## config.mk

```make
export PLATFORM = asap7
export DESIGN_NAME = matmul_tile_sched
export DESIGN_NICKNAME = d
export VERILOG_FILES = /design/src/rtl/matmul_pkg.sv /design/src/rtl/sched_delay_line.sv /design/src/rtl/matmul_tile_sched.sv
export SDC_FILE = /design/constraint.sdc
export NUM_CORES = 1
export LEC_CHECK = 0
export BUFFER_PORTS_ARGS = -buffer_cell BUFx4_ASAP7_75t_R
export CAP_MARGIN = 20
export CELL_PAD_IN_SITES_DETAIL_PLACEMENT = 0
export CELL_PAD_IN_SITES_GLOBAL_PLACEMENT = 2
export CORE_ASPECT_RATIO = 1.1
export CORE_MARGIN = 1
export CORE_UTILIZATION = 42
export CORNER = TC
export CTS_CLUSTER_SIZE = 28
export DETAILED_ROUTE_END_ITERATION = 8
export PLACE_DENSITY = 0.95
export SYNTH_ARGS = -nofsm -noshare
export SYNTH_HDL_FRONTEND = slang
export SYNTH_HIERARCHICAL = 1
export SYNTH_MINIMUM_KEEP_SIZE = 0
export SYNTH_SLANG_ARGS = --single-unit
```

## constraint.sdc

```tcl
# times in ps, capacitances in fF
create_clock -name clk -period 595 [get_ports clk]
set_input_delay 29.75 -clock clk [delete_from_list [all_inputs] [get_ports clk]]
set_output_delay 29.75 -clock clk [all_outputs]
set_load 0.5 [all_outputs]
```

## src/rtl/matmul_pkg.sv

```systemverilog
// Shared geometry, derived loop bounds and FSM encoding for the matmul tile scheduler.
package matmul_pkg;

    // Width helper: never returns 0 so single-value counters still get a 1-bit port.
    function automatic int unsigned clog2_min1(input int unsigned v);
        return (v <= 2) ? 1 : $clog2(v);
    endfunction

    localparam int unsigned A_OUTER_DIMENSION = 8;
    localparam int unsigned B_OUTER_DIMENSION = 8;
    localparam int unsigned INNER_DIMENSION   = 64;
    localparam int unsigned BLOCK_SIZE        = 2;
    localparam int unsigned CHUNK_SIZE        = 4;
    localparam int unsigned NUM_CORES_A       = 2;
    localparam int unsigned NUM_CORES_B       = 2;
    localparam int unsigned NUM_HEADS         = 2;
    localparam int unsigned RD_LATENCY        = 2;

    localparam int unsigned K_STEPS      = INNER_DIMENSION / CHUNK_SIZE;
    localparam int unsigned TA           = A_OUTER_DIMENSION / (BLOCK_SIZE * NUM_CORES_A);
    localparam int unsigned TB           = B_OUTER_DIMENSION / (BLOCK_SIZE * NUM_CORES_B);
    localparam int unsigned ADDR_WIDTH_A = clog2_min1(TA * K_STEPS);
    localparam int unsigned ADDR_WIDTH_B = clog2_min1(NUM_HEADS * TB * K_STEPS);

    typedef enum logic [1:0] {
        StIdle,
        StRun,
        StDrain,
        StDone
    } sched_state_e;

endpackage

```

## src/rtl/sched_delay_line.sv

```systemverilog
// Fixed-depth shift register that aligns issue-time tags with returned read data.
module sched_delay_line #(
    parameter int unsigned DEPTH = 2,
    parameter int unsigned WIDTH = 8
) (
    input  logic             clk_i,
    input  logic             rst_ni,
    input  logic             clr_i,
    input  logic [WIDTH-1:0] d_i,
    output logic [WIDTH-1:0] q_o
);

    logic [WIDTH-1:0] stage_q [DEPTH];

    always_ff @(posedge clk_i or negedge rst_ni) begin
        if (!rst_ni) begin
            for (int i = 0; i < DEPTH; i++) stage_q[i] <= '0;
        end else if (clr_i) begin
            for (int i = 0; i < DEPTH; i++) stage_q[i] <= '0;
        end else begin
            stage_q[0] <= d_i;
            for (int i = 1; i < DEPTH; i++) stage_q[i] <= stage_q[i-1];
        end
    end

    assign q_o = stage_q[DEPTH-1];

endmodule

```

## src/rtl/matmul_tile_sched.sv

```systemverilog
// Walks head/tile/k loops, issues BRAM reads under backpressure and tags returning data
// with accumulator clear/last markers and tile identifiers.
module matmul_tile_sched #(
    parameter int unsigned A_OUTER_DIMENSION = matmul_pkg::A_OUTER_DIMENSION,
    parameter int unsigned B_OUTER_DIMENSION = matmul_pkg::B_OUTER_DIMENSION,
    parameter int unsigned INNER_DIMENSION   = matmul_pkg::INNER_DIMENSION,
    parameter int unsigned BLOCK_SIZE        = matmul_pkg::BLOCK_SIZE,
    parameter int unsigned CHUNK_SIZE        = matmul_pkg::CHUNK_SIZE,
    parameter int unsigned NUM_CORES_A       = matmul_pkg::NUM_CORES_A,
    parameter int unsigned NUM_CORES_B       = matmul_pkg::NUM_CORES_B,
    parameter int unsigned NUM_HEADS         = matmul_pkg::NUM_HEADS,
    parameter int unsigned RD_LATENCY        = matmul_pkg::RD_LATENCY,
    localparam int unsigned K_STEPS      = INNER_DIMENSION / CHUNK_SIZE,
    localparam int unsigned TA           = A_OUTER_DIMENSION / (BLOCK_SIZE * NUM_CORES_A),
    localparam int unsigned TB           = B_OUTER_DIMENSION / (BLOCK_SIZE * NUM_CORES_B),
    localparam int unsigned ADDR_WIDTH_A = matmul_pkg::clog2_min1(TA * K_STEPS),
    localparam int unsigned ADDR_WIDTH_B = matmul_pkg::clog2_min1(NUM_HEADS * TB * K_STEPS),
    localparam int unsigned HEAD_W       = matmul_pkg::clog2_min1(NUM_HEADS),
    localparam int unsigned TA_W         = matmul_pkg::clog2_min1(TA),
    localparam int unsigned TB_W         = matmul_pkg::clog2_min1(TB)
) (
    input  logic                    clk,
    input  logic                    rst_n,
    input  logic                    start,
    input  logic                    abort,
    input  logic                    mode,
    input  logic                    issue_ready,
    output logic                    rd_en,
    output logic [ADDR_WIDTH_A-1:0] addr_a,
    output logic [ADDR_WIDTH_B-1:0] addr_b,
    output logic                    data_valid,
    output logic                    acc_clr,
    output logic                    acc_last,
    output logic [HEAD_W-1:0]       head_idx,
    output logic [TA_W-1:0]         ta_idx,
    output logic [TB_W-1:0]         tb_idx,
    output logic                    busy,
    output logic                    done
);

    localparam int unsigned KW      = matmul_pkg::clog2_min1(K_STEPS);
    localparam int unsigned DRAIN_W = matmul_pkg::clog2_min1(RD_LATENCY + 1);
    localparam int unsigned PW      = 3 + HEAD_W + TA_W + TB_W;

    if ((INNER_DIMENSION % CHUNK_SIZE) != 0) begin : g_bad_k
        $error("INNER_DIMENSION must be a multiple of CHUNK_SIZE");
    end
    if ((A_OUTER_DIMENSION % (BLOCK_SIZE * NUM_CORES_A)) != 0) begin : g_bad_ta
        $error("A_OUTER_DIMENSION must be a multiple of BLOCK_SIZE*NUM_CORES_A");
    end
    if ((B_OUTER_DIMENSION % (BLOCK_SIZE * NUM_CORES_B)) != 0) begin : g_bad_tb
        $error("B_OUTER_DIMENSION must be a multiple of BLOCK_SIZE*NUM_CORES_B");
    end
    if (RD_LATENCY < 1 || RD_LATENCY > 4) begin : g_bad_lat
        $error("RD_LATENCY must lie in 1..4");
    end

    matmul_pkg::sched_state_e state_q, state_d;

    logic                    mode_q, mode_d;
    logic [KW-1:0]           k_q, k_d;
    logic [TA_W-1:0]         ta_q, ta_d;
    logic [TB_W-1:0]         tb_q, tb_d;
    logic [HEAD_W-1:0]       head_q, head_d;
    logic [DRAIN_W-1:0]      drain_q, drain_d;
    logic [ADDR_WIDTH_A-1:0] addr_a_q, addr_a_d;
    logic [ADDR_WIDTH_B-1:0] addr_b_q, addr_b_d;
    logic [PW-1:0]           iss_q, iss_d;
    logic [PW-1:0]           pipe_out;
    logic                    issue;

    logic k_wrap, ta_wrap, tb_wrap, head_wrap, inner_wrap, last_issue;

    assign k_wrap     = (k_q == KW'(K_STEPS - 1));
    assign ta_wrap    = (ta_q == TA_W'(TA - 1));
    assign tb_wrap    = (tb_q == TB_W'(TB - 1));
    assign head_wrap  = (head_q == HEAD_W'(NUM_HEADS - 1));
    assign inner_wrap = mode_q ? ta_wrap : tb_wrap;
    assign last_issue = k_wrap & ta_wrap & tb_wrap & head_wrap;

    always_comb begin
        state_d  = state_q;
        mode_d   = mode_q;
        k_d      = k_q;
        ta_d     = ta_q;
        tb_d     = tb_q;
        head_d   = head_q;
        drain_d  = drain_q;
        addr_a_d = addr_a_q;
        addr_b_d = addr_b_q;
        issue    = 1'b0;

        unique case (state_q)
            matmul_pkg::StIdle: begin
                if (start) begin
                    state_d = matmul_pkg::StRun;
                    mode_d  = mode;
                    k_d     = '0;
                    ta_d    = '0;
                    tb_d    = '0;
                    head_d  = '0;
                end
            end
            matmul_pkg::StRun: begin
                if (issue_ready) begin
                    issue    = 1'b1;
                    addr_a_d = ADDR_WIDTH_A'(32'(ta_q) * K_STEPS + 32'(k_q));
                    addr_b_d = ADDR_WIDTH_B'((32'(head_q) * TB + 32'(tb_q)) * K_STEPS
                                             + 32'(k_q));
                    if (last_issue) begin
                        state_d = matmul_pkg::StDrain;
                        drain_d = '0;
                        k_d     = '0;
                        ta_d    = '0;
                        tb_d    = '0;
                        head_d  = '0;
                    end else if (!k_wrap) begin
                        k_d = k_q + 1'b1;
                    end else begin
                        k_d = '0;
                        if (!inner_wrap) begin
                            if (mode_q) ta_d = ta_q + 1'b1;
                            else        tb_d = tb_q + 1'b1;
                        end else if (mode_q) begin
                            ta_d = '0;
                            if (!tb_wrap) tb_d = tb_q + 1'b1;
                            else begin
                                tb_d   = '0;
                                head_d = head_q + 1'b1;
                            end
                        end else begin
                            tb_d = '0;
                            if (!ta_wrap) ta_d = ta_q + 1'b1;
                            else begin
                                ta_d   = '0;
                                head_d = head_q + 1'b1;
                            end
                        end
                    end
                end
            end
            matmul_pkg::StDrain: begin
                // Wait until the final read's data has surfaced from the pipeline.
                if (drain_q == DRAIN_W'(RD_LATENCY)) state_d = matmul_pkg::StDone;
                else                                 drain_d = drain_q + 1'b1;
            end
            matmul_pkg::StDone: state_d = matmul_pkg::StIdle;
            default:            state_d = matmul_pkg::StIdle;
        endcase

        if (abort) begin
            state_d  = matmul_pkg::StIdle;
            issue    = 1'b0;
            k_d      = '0;
            ta_d     = '0;
            tb_d     = '0;
            head_d   = '0;
            drain_d  = '0;
            addr_a_d = '0;
            addr_b_d = '0;
        end

        iss_d = issue ? {1'b1, (k_q == '0), k_wrap, head_q, ta_q, tb_q} : '0;
    end

    always_ff @(posedge clk or negedge rst_n) begin
        if (!rst_n) begin
            state_q  <= matmul_pkg::StIdle;
            mode_q   <= 1'b0;
            k_q      <= '0;
            ta_q     <= '0;
            tb_q     <= '0;
            head_q   <= '0;
            drain_q  <= '0;
            addr_a_q <= '0;
            addr_b_q <= '0;
            iss_q    <= '0;
        end else begin
            state_q  <= state_d;
            mode_q   <= mode_d;
            k_q      <= k_d;
            ta_q     <= ta_d;
            tb_q     <= tb_d;
            head_q   <= head_d;
            drain_q  <= drain_d;
            addr_a_q <= addr_a_d;
            addr_b_q <= addr_b_d;
            iss_q    <= iss_d;
        end
    end

    sched_delay_line #(
        .DEPTH (RD_LATENCY),
        .WIDTH (PW)
    ) u_delay (
        .clk_i  (clk),
        .rst_ni (rst_n),
        .clr_i  (abort),
        .d_i    (iss_q),
        .q_o    (pipe_out)
    );

    assign rd_en  = iss_q[PW-1];
    assign addr_a = addr_a_q;
    assign addr_b = addr_b_q;
    assign {data_valid, acc_clr, acc_last, head_idx, ta_idx, tb_idx} = pipe_out;
    assign busy   = (state_q == matmul_pkg::StRun) || (state_q == matmul_pkg::StDrain);
    assign done   = (state_q == matmul_pkg::StDone);

endmodule

```

Word level (Yosys, flattened, before mapping)

Index checks and enable logic that the tools add are counted.
W data, S select, Z words.

Bitwise operators: 3
Equality and inequality tests: 16
Multiplexer cells: 57
Reduce and logical (&&, ||, !) cells: 15
Add/sub/neg operators: 8

Operator list:

| kind                  | count |
|---|---|
| $mux W1               | 29 |
| $mux W6               | 4 |
| $mux W4               | 5 |
| $ne A5 B5 Y1 const B  | 4 |
| $mux W2               | 9 |
| $mux W5               | 3 |
| $ne A3 B3 Y1 const B  | 5 |
| $mux W12              | 1 |
| $reduce_and A5 Y1     | 2 |
| $ne A4 B4 Y1 const B  | 2 |
| $pmux W2 S4           | 1 |
| $pmux W4 S2           | 1 |
| $reduce_and A4 Y1     | 2 |
| $reduce_and A7 Y1     | 1 |
| $add A6 B4 Y6         | 1 |
| $eq A2 B2 Y1 const B  | 3 |
| $pmux W1 S2           | 3 |
| $reduce_bool A3 Y1    | 2 |
| $add A5 B4 Y5         | 1 |
| $add A4 B1 Y4 const B | 1 |
| $eq A4 B4 Y1 const B  | 1 |
| $logic_not A4 Y1      | 1 |
| $pmux W2 S2           | 1 |
| $reduce_and A2 Y1     | 2 |
| 9 further kinds       | 14 |

Output and inout port bits: 20
Logic and storage cells: 111
Flip-flop bits (word level): 41

Logic depth before layout (Yosys ltp)

Gate-level depths: netlist of run 1.

Depth in word-level cells: 9
Mapped depth: 7
Gate-level depth less buffers: 5

Hierarchy

The synthesis of run 1 kept the hierarchy.

Modules (own cells, without submodules):

| module            | cells each | times used | area an instance (sq um) |
|---|---|---|---|
| matmul_tile_sched | 125        | 1          | 18.531 |
| sched_delay_line  | 39         | 1          | 7.100 |

Worst setup path before layout of run 1

Ideal clock, no wire load.

Path type: register to register
From: register k_q[0]
To: register state_q[1]
Cell stages (with the launch flop): 7
Required time: 574.9 ps
Slack: 329.9 ps
Data arrival time: 245.0 ps
Cell sequence: DFFASRHQNx1 -> BUFx6f -> OR4x2 -> OR4x1 -> NAND2x1 -> AND2x2 -> AND3x2

Longest elaborated chain between the ends: 6

Ends and longest elaborated chain:

| element                            | RTL line                 | RTL |
|---|---|---|
| start, declared                    | matmul_tile_sched.sv:61  | `logic [KW-1:0] k_q, k_d;` |
| start signal, assigned             | matmul_tile_sched.sv:181 | `k_q <= k_d;` |
| $eq A4 B4 Y1                       | matmul_tile_sched.sv:74  | `assign k_wrap = (k_q == KW'(K_STEPS - 1));` |
| $and A1 B1 Y1 (3 in series)        | matmul_tile_sched.sv:79  | `assign last_issue = k_wrap & ta_wrap & tb_wrap & head_wrap;` |
| $ne A3 B3 Y1 (no source line)      | n/a                      |  |
| $reduce_and A4 Y1 (no source line) | n/a                      |  |
| end signal, assigned               | matmul_tile_sched.sv:168 | `state_q <= matmul_pkg::StIdle;` |
| end signal, assigned               | matmul_tile_sched.sv:179 | `state_q <= state_d;` |
| end, declared                      | matmul_tile_sched.sv:58  | `matmul_pkg::sched_state_e state_q, state_d;` |

Every way passes these cells.
A chain may end at the register's enable or synchronous reset.

Final worst setup path of run 1

From: register state_q[0]
To: register iss_q[4]

Longest elaborated chain between the ends: 4

Ends and longest elaborated chain:

| element              | RTL line                 | RTL |
|---|---|---|
| $eq A2 B1 Y1         | matmul_tile_sched.sv:93  | `unique case (state_q)` |
| $mux W1              | matmul_tile_sched.sv:93  |  |
| $mux W1              | matmul_tile_sched.sv:151 | `if (abort) begin` |
| $mux W6              | matmul_tile_sched.sv:163 | `iss_d = issue ? {1'b1, (k_q == '0), k_wrap, head_q, ta_q, tb_q} : '0;` |
| via iss_d[4]         | matmul_tile_sched.sv:68  | `logic [PW-1:0] iss_q, iss_d;` |
| end signal, assigned | matmul_tile_sched.sv:188 | `iss_q <= iss_d;` |
| end, declared        | matmul_tile_sched.sv:68  |  |

The timed path passes the listed nets, and every way through them passes these cells.

==> results of run 1 <==
[area by class of cell]
type	instances	area, µm²
Timing Repair Buffer	27	2.697
Clock buffer	8	0.8456
Sequential cell	37	14.03
Fill cell	330	29.15
Tie cell	37	1.618
Multi-Input combinational cell	79	8.471
Inverter	29	1.371
Tap cell	60	1.750
[critical path: cells and delay by family, from the launching register on]
kind / cells / cell delay (ps)
AND/OR/NAND/NOR: 3 / 180
buffers and inverters: 2 / 71
flip-flops: 1 / 100
[state kept, by name, indices dropped and copies added (netlist names)]
name / cells
addr_a: 5
addr_b: 2
drain_q: 2
head_q: 1
iss_q: 6
k_q: 4
mode_q: 1
state_q: 2
ta_q: 1
tb_q: 1
u_delay/q_o: 6
u_delay/stage_q: 6
[worst paths after layout]
| path | startpoint | endpoint | slack [ps] | cells past startpoint |
|---|---|---|---|---|
| max in group asynchronous | rst_n | u_delay/stage_q[11] | 564 | 2 |
| worst min register to register | u_delay/stage_q[11] | u_delay/q_o[5] | 48 | 1 |
| min in group clk | abort | u_delay/q_o[1] | 8 | 2 |
| worst min-delay path | rst_n | drain_q[0] | 2 | 2 |
| worst max register to register | state_q[0] | iss_q[4] | 222 | 5 |
| worst max-delay path | state_q[0] | iss_q[4] | 222 | 5 |
[power breakdown]
group / switching, mW / internal, mW / leakage (nW)
Clock: 0.0237 / 0.0242 / 1.02
Sequential: 0.0129 / 0.0553 / 5.31
Combinational: 0.0254 / 0.0254 / 14.9
[layer usage]
metal,part of all wire [%],wire length [µm]
M5,2.8,10
M6,0,0
M2,35,126
M3,52,184
M4,10,36
M7,0,0
[cell usage in the layout (no fill, tap or decap)]
cell type     n
NAND2x1       3
AO21x1       13
AND2x4        6
AND4x1        1
INVx1        28
INVx8         1
AO21x2        1
XOR2x2        1
NAND3x1       1
DFFASRHQNx1  37
OR4x2         1
OAI22x1       2
AOI21x1       3
OR4x1         4
AOI22x1       2
AO32x1        2
OA31x2        1
OA21x2        5
BUFx4        25
NOR2x1       15
OAI21x1       6
OR3x1         3
AND2x2        4
AO211x2       1
BUFx10        2
AND3x1        2
AND3x2        1
TIEHIx1      37
AND5x1        1
BUFx2         8
[logic make-up (layout without fill, tap and decap cells)]
logic type,count (synthesis),after routing,synth area share [%]
other cells,2,37,0.3413
flops,37,37,54.72
buf+inv,46,64,11.89
simple gates,42,42,16.55
xor+xnor,1,1,0.6257
compound gates,36,36,15.87
[stage by stage]
stage / power [mW] / cells / util, % / worst slack (ps)
after floorplan: 0.1153 / 199 / - / 329.9
after global placement: 0.1206 / 267 / 49.71 / 231.5
after detailed placement: 0.1207 / 267 / 49.71 / 225.2
after CTS: 0.1682 / 277 / 51.36 / 223.1
after global routing: 0.1732 / 277 / 51.36 / 207.8
final: 0.1669 / 277 / 51.36 / 222.4
==> summary.md, run 1 <==
| Metric | Value |
|---|---|
| Worst-Skew Late Latency | `52 ps` |
| Crit path largest cell delay | `100 ps` |
| Clk slew on worst S/H paths | `33 ps` |
| Setup Skew | `4.723 ps` |
| Synth Area per Inst | `0.1563 µm²` |
| Post-CTS Setup Inserts | `0` |
| Detailed Route WL | `357 µm` |
| Synth area leaders | `DFFASRHQNx1 55%, NOR2x1 5.1%, INVx1 4.8%` |
| CP Capture Type | `flop` |
| CP required | `629 ps` |
| M3 Use GR | `10.37%` |
| Register area share after synthesis | `54.72%` |
| Critical-path top delay cell | `DFFASRHQNx1` |
| Max Fclk | `2.684 GHz` |
| Num ports | `26` |
| ANT nets after route | `0` |
| FFs w/ async S/R, synth | `100.0%` |
| Most numerous cell in the Yosys netlist | `DFFASRHQNx1` |
| Die Width | `9.448 µm` |
| Pin slew with the least headroom to its limit | `129.1 ps` |
| PwrDens | `5421 mW/mm²` |
| Final hold violation count | `0` |
| M4 Use GR | `2.713%` |
| CTS Hold Bufs | `2` |
| VDD IR max | `1.335 mV` |
| Layout area overhead | `20.08%` |
| Root Driver | `BUFx2` |
| Max-slew violations | `0` |
| Arrival time at the worst endpoint | `407 ps` |
| GRT Total Usage | `5.104%` |
| Final period util | `62.62%` |
| Iteration-0 DRC Markers | `41` |
| Critical Path Most Common Cell | `INVx1` |
| CTS H-tree lvls | `2` |
| Die height | `10.19 µm` |
| CTS resizes | `0` |
| Die Area | `96.30 µm²` |
| Largest net degree at the start of global routing | `38` |
| Residual DRC | `0` |
| Placed inst area | `29.79 µm²` |
| Final instance area | `30.78 µm²` |
| Top cell type's share of synthesized area | `54.72%` |
| Worst-path maximum fanout | `12` |
| Share of cells above drive strength 1 | `26.27%` |
| Startpoint types | `flop` |
| CTS Buf Count | `5` |
| RSZ-0062 raised after global routing | `false` |
| Via count | `1461` |
| Global route hottest layer | `M2` |
| Largest area contributor in the netlist | `DFFASRHQNx1` |
| CTS sink cnt | `37` |
| RD Place Congestion | `0.5193` |
| Minimum clock period | `372.6 ps` |
| Final setup fails | `0` |
| Hpwl dp | `268 µm` |
| Layout Nets | `222` |
| Synth Cell Area | `25.63 µm²` |
| DRT Pass-1 Iters | `2` |
| DR WL/cell | `1.289 µm` |
| Number of synthesized register bits | `37` |
| Yosys warnings | `33` |
| Grt total ovfl | `0` |
| Gate Count Post-Synth | `164` |
| # diodes | `0` |
| M2 usage | `10.38%` |
| Commonest cells in the netlist | `37 x DFFASRHQNx1, 28 x INVx1, 15 x NOR2x1, 13 x AO21x1, 11 x BUFx2` |
| Setup tns final | `0 ps` |
| Synth cell types | `31` |
| Core area | `59.92 µm²` |
| Global-route wire length before repair | `617 µm` |
| Ys flop type | `DFFASRHQNx1` |
| Worst hold-check path type | `in -> async` |
| CP cell instances | `INVx1, AND3x1, NAND2x1, INVx1, AND5x1` |
| I/O Buffers | `25` |
| Clock Path Buffers | `2` |
| Status | `completed` |
| Vias/cell | `5.274` |
| Initial Utilization | `42.77%` |
| Rows | `30` |
| Number of global-route vias before repair | `1402` |
| Max Cap Viol | `0` |
| CTS tree | `done` |
| Leak pwr | `21.21 nW` |
| CP Class | `reg -> reg` |
| Slew margin rel. | `59.65%` |
| Worst hold margin | `1.709 ps` |
(Power assumes the default switching activity.)
==> run 2, diff against run 1 <==
--- a/config.mk
+++ b/config.mk
@@ -11,11 +11,11 @@
 export CELL_PAD_IN_SITES_GLOBAL_PLACEMENT = 2
 export CORE_ASPECT_RATIO = 1.1
 export CORE_MARGIN = 1
-export CORE_UTILIZATION = 42
+export CORE_UTILIZATION = 39
 export CORNER = TC
 export CTS_CLUSTER_SIZE = 28
 export DETAILED_ROUTE_END_ITERATION = 8
-export PLACE_DENSITY = 0.95
+export PLACE_DENSITY = 0.91
 export SYNTH_ARGS = -nofsm -noshare
 export SYNTH_HDL_FRONTEND = slang
 export SYNTH_HIERARCHICAL = 1
==> constraint.sdc (replaced) <==
# times in ps, capacitances in fF
create_clock -name clk -period 370 [get_ports clk]
set_input_delay 18.5 -clock clk [delete_from_list [all_inputs] [get_ports clk]]
set_output_delay 18.5 -clock clk [all_outputs]
set_load 0.5 [all_outputs]
==> run 2 against run 1 <==
Net effect: final cell count increased by 2.5%; non-clock buffer count rose by 5; core utilization shrank 2.7 points; register-to-register slack lost 140 ps; sequential share of layout area is 0.66 points lower; power increased by 63%; wire length rose by 5.9%; fmax grew 28%; largest power group unchanged.
==> summary.md, run 2 (synthesis results as in run 1) <==
| Metric | Value |
|---|---|
| ANT nets after route | `0 (unchanged)` |
| Pint | `0.1685 mW (+61%)` |
| Worst-path maximum fanout | `8 (-4)` |
| Commonest cells after routing, fill and taps aside | `37 x DFFASRHQNx1, 37 x TIEHIx1, 28 x INVx1` |
| CTS resizes | `0 (unchanged)` |
| Max Cap Viol | `0 (unchanged)` |
| Max Fclk | `3.433 GHz (+28%)` |
| Layout Nets | `227 (+2.3%)` |
| Vias/cell | `5.317 (+0.81%)` |
| Final hold violation count | `0 (unchanged)` |
| CTS H-tree lvls | `2 (unchanged)` |
| Startpoint types | `flop` |
| CP required | `406 ps (-223 ps)` |
| DRT Pass-1 Iters | `3 (+1)` |
| CTS Buf Count | `5 (unchanged)` |
| Detailed Route WL | `378 µm (+5.9%)` |
| Worst hold-check path type | `in -> reg` |
| Worst-Skew Late Latency | `53 ps (about the same)` |
| Die Area | `102.2 µm² (+6.1%)` |
| Setup Skew | `5.246 ps (+0.5226 ps)` |
| Layout area overhead | `21.84%` |
| Die Width | `9.729 µm (+3.0%)` |
| Sequential share of power | `38.8% (-2.0 points)` |
| I/O Buffers | `25 (unchanged)` |
| Num ports | `26 (unchanged)` |
| Die height | `10.50 µm (+3.0%)` |
| Via count | `1510 (+3.4%)` |
| Status | `completed` |
| Slew margin rel. | `47.67% (-12 points)` |
| CTS sink cnt | `37 (unchanged)` |
| Pin slew with the least headroom to its limit | `167.5 ps (+38.34 ps)` |
| Core area | `64.18 µm² (+7.1%)` |
| Final setup fails | `0 (unchanged)` |
| Layout fillers | `360 (+9.1%)` |
| Clock Path Buffers | `2 (unchanged)` |
| RSZ-0062 raised after global routing | `false` |
| Largest net degree at the start of global routing | `38 (unchanged)` |
| CP Capture Type | `flop` |
| Clock power share | `28.2% (-0.5 points)` |
| Number of global-route vias before repair | `1453 (+3.6%)` |
| Rows | `31 (+3.3%)` |
| Arrival time at the worst endpoint | `327 ps (-79 ps)` |
| VDD IR max | `2.100 mV (+57%)` |
| Worst hold margin | `4.840 ps (+3.131 ps)` |
| PwrDens | `8723 mW/mm² (+61%)` |
| Worst slack at placement | `85.38 ps (-139.8 ps)` |
| Global-route wire length before repair | `637 µm (+3.2%)` |
| Clk slew on worst S/H paths | `36 ps (+3 ps)` |
| Share of cells above drive strength 1 | `27.93% (+1.7 points)` |
| Logic gate share of total power | `33.1% (+2.7 points)` |
| Grt total ovfl | `0 (unchanged)` |
| Switch share | `38.15% (+1.0 points)` |
| Setup tns final | `0 ps (unchanged)` |
| Initial Utilization | `39.94% (-2.8 points)` |
| FF/Latch Area | `14.03 µm² (unchanged)` |
| Max-slew violations | `0 (unchanged)` |
| DR WL/cell | `1.331 µm (+3.3%)` |
| Residual DRC | `0 (unchanged)` |
| Hpwl dp | `279.3 µm (+4.2%)` |
| RD Place Congestion | `0.4934 (-5.0%)` |
| CTS tree | `done` |
| Final period util | `78.73% (+16 points)` |
| Iteration-0 DRC Markers | `63 (+54%)` |
| Multi-input logic area | `8.471 µm² (unchanged)` |
| # diodes | `0 (unchanged)` |
| GRT Total Usage | `4.894% (-0.21 points)` |
| Final WS setup | `78.69 ps (-143.7 ps)` |
| Root Driver | `BUFx2` |
| CP Class | `reg -> reg` |
| Post-CTS Setup Inserts | `0 (unchanged)` |
| Leak pwr | `21.67 nW (+2.2%)` |
| NetSw | `0.1039 mW (+68%)` |
| Minimum clock period | `291.3 ps (-81.29 ps)` |
## run 2: changes by cell type in the layout (fill, tap and decap cells not counted), sizes merged
cell / change
BUF: +4
INV: +1
## run 2: path summary, 6_finish.rpt
kind                                          from             end  slack, ps  cells past startpoint
worst max register to register              k_q[1]      state_q[1]         79                      5
worst max-delay path                        k_q[1]      state_q[1]         79                      5
worst min-delay path                          mode          mode_q          5                      3
worst min register to register  u_delay/stage_q[7]  u_delay/q_o[1]         43                      1
max in group asynchronous                    rst_n        iss_q[5]        305                      3
min in group asynchronous                    rst_n       addr_a[1]         25                      3
## run 2: worst max-delay path, stage by stage, from the launching register on
cell	delay [ps]
DFFASRHQNx1	93
OR4x2	65
OR4x1	50
NAND2x1	14
AND2x2	23
AND3x2	28
## run 2: cell type report
class | instances | area share, %
clock buffers | 7 | 2.381
flip-flops and latches | 37 | 44.91
inverters | 29 | 4.388
repair buffers | 32 | 9.897
tie cells | 37 | 5.182
multi-input cells | 79 | 27.12
well taps | 62 | 5.789
clock inverters | 1 | 0.3268
## run 2: timing repair
item,CTS,global route
hold buffers,5,0
hold endpoints to repair,46,0
endpoints found under the setup margin,0,0
## run 2: power by group through the flow
stage | Sequential [mW] | Combinational [mW] | Clock (mW)
detailed placement | 0.108 | 0.0899 | 0
floorplan | 0.0997 | 0.0858 | 0
finish | 0.106 | 0.0901 | 0.0767
global placement | 0.108 | 0.0896 | 0
global route | 0.107 | 0.0957 | 0.0815
CTS | 0.106 | 0.0908 | 0.0784
## run 2: metal layers
layer	track usage (%)	vias to the layer above	share of wire, %	routed length (µm)
M1	-	588	-	-
M2	9.766	846	38	143
M3	10.01	62	51	193
M4	2.540	14	7.9	30
M5	1.618	0	2.9	11
M6	0	0	0	0
M7	0	-	0	0
## run 2: stage by stage
stage | area (µm²) | power [mW] | instances | utilization [%]
floorplan | 27.16 | 0.1855 | 199 | -
global placement | 30.02 | 0.1977 | 271 | 46.77
detailed placement | 30.02 | 0.1980 | 271 | 46.77
CTS | 31.23 | 0.2747 | 284 | 48.66
global route | 31.23 | 0.2840 | 284 | 48.66
finish | 31.23 | 0.2724 | 284 | 48.66
==> run 3, diff against run 2 <==
==> constraint.sdc (replaced) <==
# times in ps, capacitances in fF
create_clock -name clk -period 270 [get_ports clk]
set_input_delay 13.5 -clock clk [delete_from_list [all_inputs] [get_ports clk]]
set_output_delay 13.5 -clock clk [all_outputs]
set_load 0.5 [all_outputs]
==> run 3 against run 2 <==
Net effect: flip-flop and latch count did not move; setup slack worse by 55 ps; sequential power up 28%; die area unchanged; critical path depth is the same; clock-buffer cell count shrank 2; fmax rose by 18%; clock skew down 0.30 ps; sequential share of layout area shrank 0.88 points; highest routed layer unchanged.
==> summary.md, run 3 (synthesis results as in run 1) <==
| Metric | Value |
|---|---|
| Status | `completed` |
| Final setup fails | `0 (unchanged)` |
| CTS resizes | `0 (unchanged)` |
| CP cell instances | `OR4x2, OR4x1, NAND2x1, AND2x2, AND3x2` |
| Clk slew on worst S/H paths | `38 ps (+2 ps)` |
| Final hold violation count | `0 (unchanged)` |
| Max-slew violations | `0 (unchanged)` |
| Arrival time at the worst endpoint | `285 ps (-42 ps)` |
| PwrDens | `11440 mW/mm² (+31%)` |
| Crit path largest cell delay | `69 ps (-24 ps)` |
| I/O Buffers | `25 (unchanged)` |
| Minimum clock period | `246.7 ps (-44.59 ps)` |
| DRT Pass-1 Iters | `2 (-1)` |
| CP Capture Type | `flop` |
| Switch share | `41.05% (+2.9 points)` |
| Share of cells above drive strength 1 | `31.03% (+3.1 points)` |
| Number of global-route vias before repair | `1518 (+4.5%)` |
| RD Place Congestion | `0.4998 (+1.3%)` |
| Pin slew with the least headroom to its limit | `162.6 ps (-4.846 ps)` |
| Via count | `1542 (+2.1%)` |
| CP Class | `reg -> reg` |
| Dpl cells | `279 (+3.0%)` |
| Grt total ovfl | `0 (unchanged)` |
| NetSw | `0.1496 mW (+44%)` |
| Design Power | `0.3645 mW (+34%)` |
| VDD IR max | `3.027 mV (+44%)` |
| Commonest cells after routing, fill and taps aside | `37 x DFFASRHQNx1, 37 x TIEHIx1, 28 x INVx1` |
| CTS tree | `done` |
| Finished Layout Cells | `294 (+3.5%)` |
| Worst hold-check path type | `in -> reg` |
| Die Width | `9.729 µm (unchanged)` |
| Leak pwr | `22.95 nW (+5.9%)` |
| Worst-path maximum fanout | `2 (-6)` |
| Layout Nets | `237 (+4.4%)` |
| Core area | `64.18 µm² (unchanged)` |
| Final period util | `91.38% (+13 points)` |
| Layout area overhead | `24.29%` |
| Clock power share | `23.2% (-5.0 points)` |
| CTS H-tree lvls | `2 (unchanged)` |
| Final instance area | `31.86 µm² (+2.0%)` |
| GRT Total Usage | `5.061% (+0.17 points)` |
| Die Area | `102.2 µm² (unchanged)` |
| Fin util | `49.64% (+0.98 points)` |
| Slew margin rel. | `49.18% (+1.5 points)` |
| DR WL/cell | `1.299 µm (-2.4%)` |
| Startpoint types | `flop` |
| CTS Buf Count | `5 (unchanged)` |
| Rows | `31 (unchanged)` |
| Iteration-0 DRC Markers | `34 (-46%)` |
| Die height | `10.50 µm (unchanged)` |
| Post-CTS Setup Inserts | `0 (unchanged)` |
| Global-route wire length before repair | `673 µm (+5.7%)` |
| Num ports | `26 (unchanged)` |
| CP required | `308 ps (-98 ps)` |
| Sequential share of power | `37.4% (-1.4 points)` |
| CTS sink cnt | `37 (unchanged)` |
| RSZ-0062 raised after global routing | `false` |
| ANT nets after route | `0 (unchanged)` |
| Setup Skew | `4.943 ps (-0.3033 ps)` |
| Root Driver | `BUFx2` |
| Worst slack at placement | `28.45 ps (-56.92 ps)` |
| Hpwl dp | `289.3 µm (+3.6%)` |
| Worst hold margin | `5.056 ps (+0.2166 ps)` |
| Critical-path top delay cell | `DFFASRHQNx1` |
| CTS Hold Bufs | `7 (+2)` |
| Pint | `0.2148 mW (+28%)` |
| Max Fclk | `4.053 GHz (+18%)` |
| Logic gate share of total power | `39.4% (+6.3 points)` |
| Final WS setup | `23.28 ps (-55.41 ps)` |
| Largest net degree at the start of global routing | `38 (unchanged)` |
| Setup tns final | `0 ps (unchanged)` |
| Worst-Skew Late Latency | `54 ps (about the same)` |
| Placed inst area | `30.72 µm² (+2.3%)` |
| Initial Utilization | `39.94% (unchanged)` |
| # diodes | `0 (unchanged)` |
| Detailed Route WL | `382 µm (+1.1%)` |
| Max Cap Viol | `0 (unchanged)` |
| Residual DRC | `0 (unchanged)` |
| Vias/cell | `5.245 (-1.4%)` |
| Clock Path Buffers | `2 (unchanged)` |
[run 3: per-layer routing]
metal | routed length [µm] | share of wire [%] | vias up | GRT usage, %
M1 | - | - | 608 | -
M2 | 145 | 38 | 865 | 10.27
M3 | 198 | 52 | 56 | 10.49
M4 | 27 | 7.1 | 13 | 2.345
M5 | 11 | 2.9 | 0 | 1.576
M6 | 0 | 0 | 0 | 0
M7 | 0 | 0 | - | 0
[run 3: final timing paths]
path	slack, ps	end	from	cells past startpoint
max	23	state_q[1]	k_q[0]	5
min	5	addr_a[0]	issue_ready	3
max reg2reg	23	state_q[1]	k_q[0]	5
min reg2reg	44	u_delay/q_o[1]	u_delay/stage_q[7]	1
max in group asynchronous	212	iss_q[5]	rst_n	3
min in group asynchronous	19	drain_q[0]	rst_n	3
[run 3: final cells by class]
| cell class | count | area (µm²) |
|---|---|---|
| sequential | 37 | 14.03 |
| inverter | 29 | 1.371 |
| clock inverter | 3 | 0.2624 |
| clock buffer | 5 | 0.3645 |
| tap | 62 | 1.808 |
| fill | 326 | 32.32 |
| timing repair buffer | 42 | 3.937 |
| tie | 37 | 1.618 |
| multi-input combinational | 79 | 8.471 |
[run 3: critical path: cells and delay by family (launching register included)]
family | cells | cell delay, ps
simple gates | 5 | 162
flops | 1 | 69
[run 3: power groups by stage]
stage / logic, mW / registers [mW] / clock network, mW
2_1_floorplan: 0.118 / 0.137 / 0
3_3_place_gp: 0.140 / 0.140 / 0
3_5_place_dp: 0.140 / 0.140 / 0
4_1_cts: 0.144 / 0.136 / 0.0870
5_1_grt: 0.151 / 0.137 / 0.0900
6_report: 0.144 / 0.136 / 0.0845
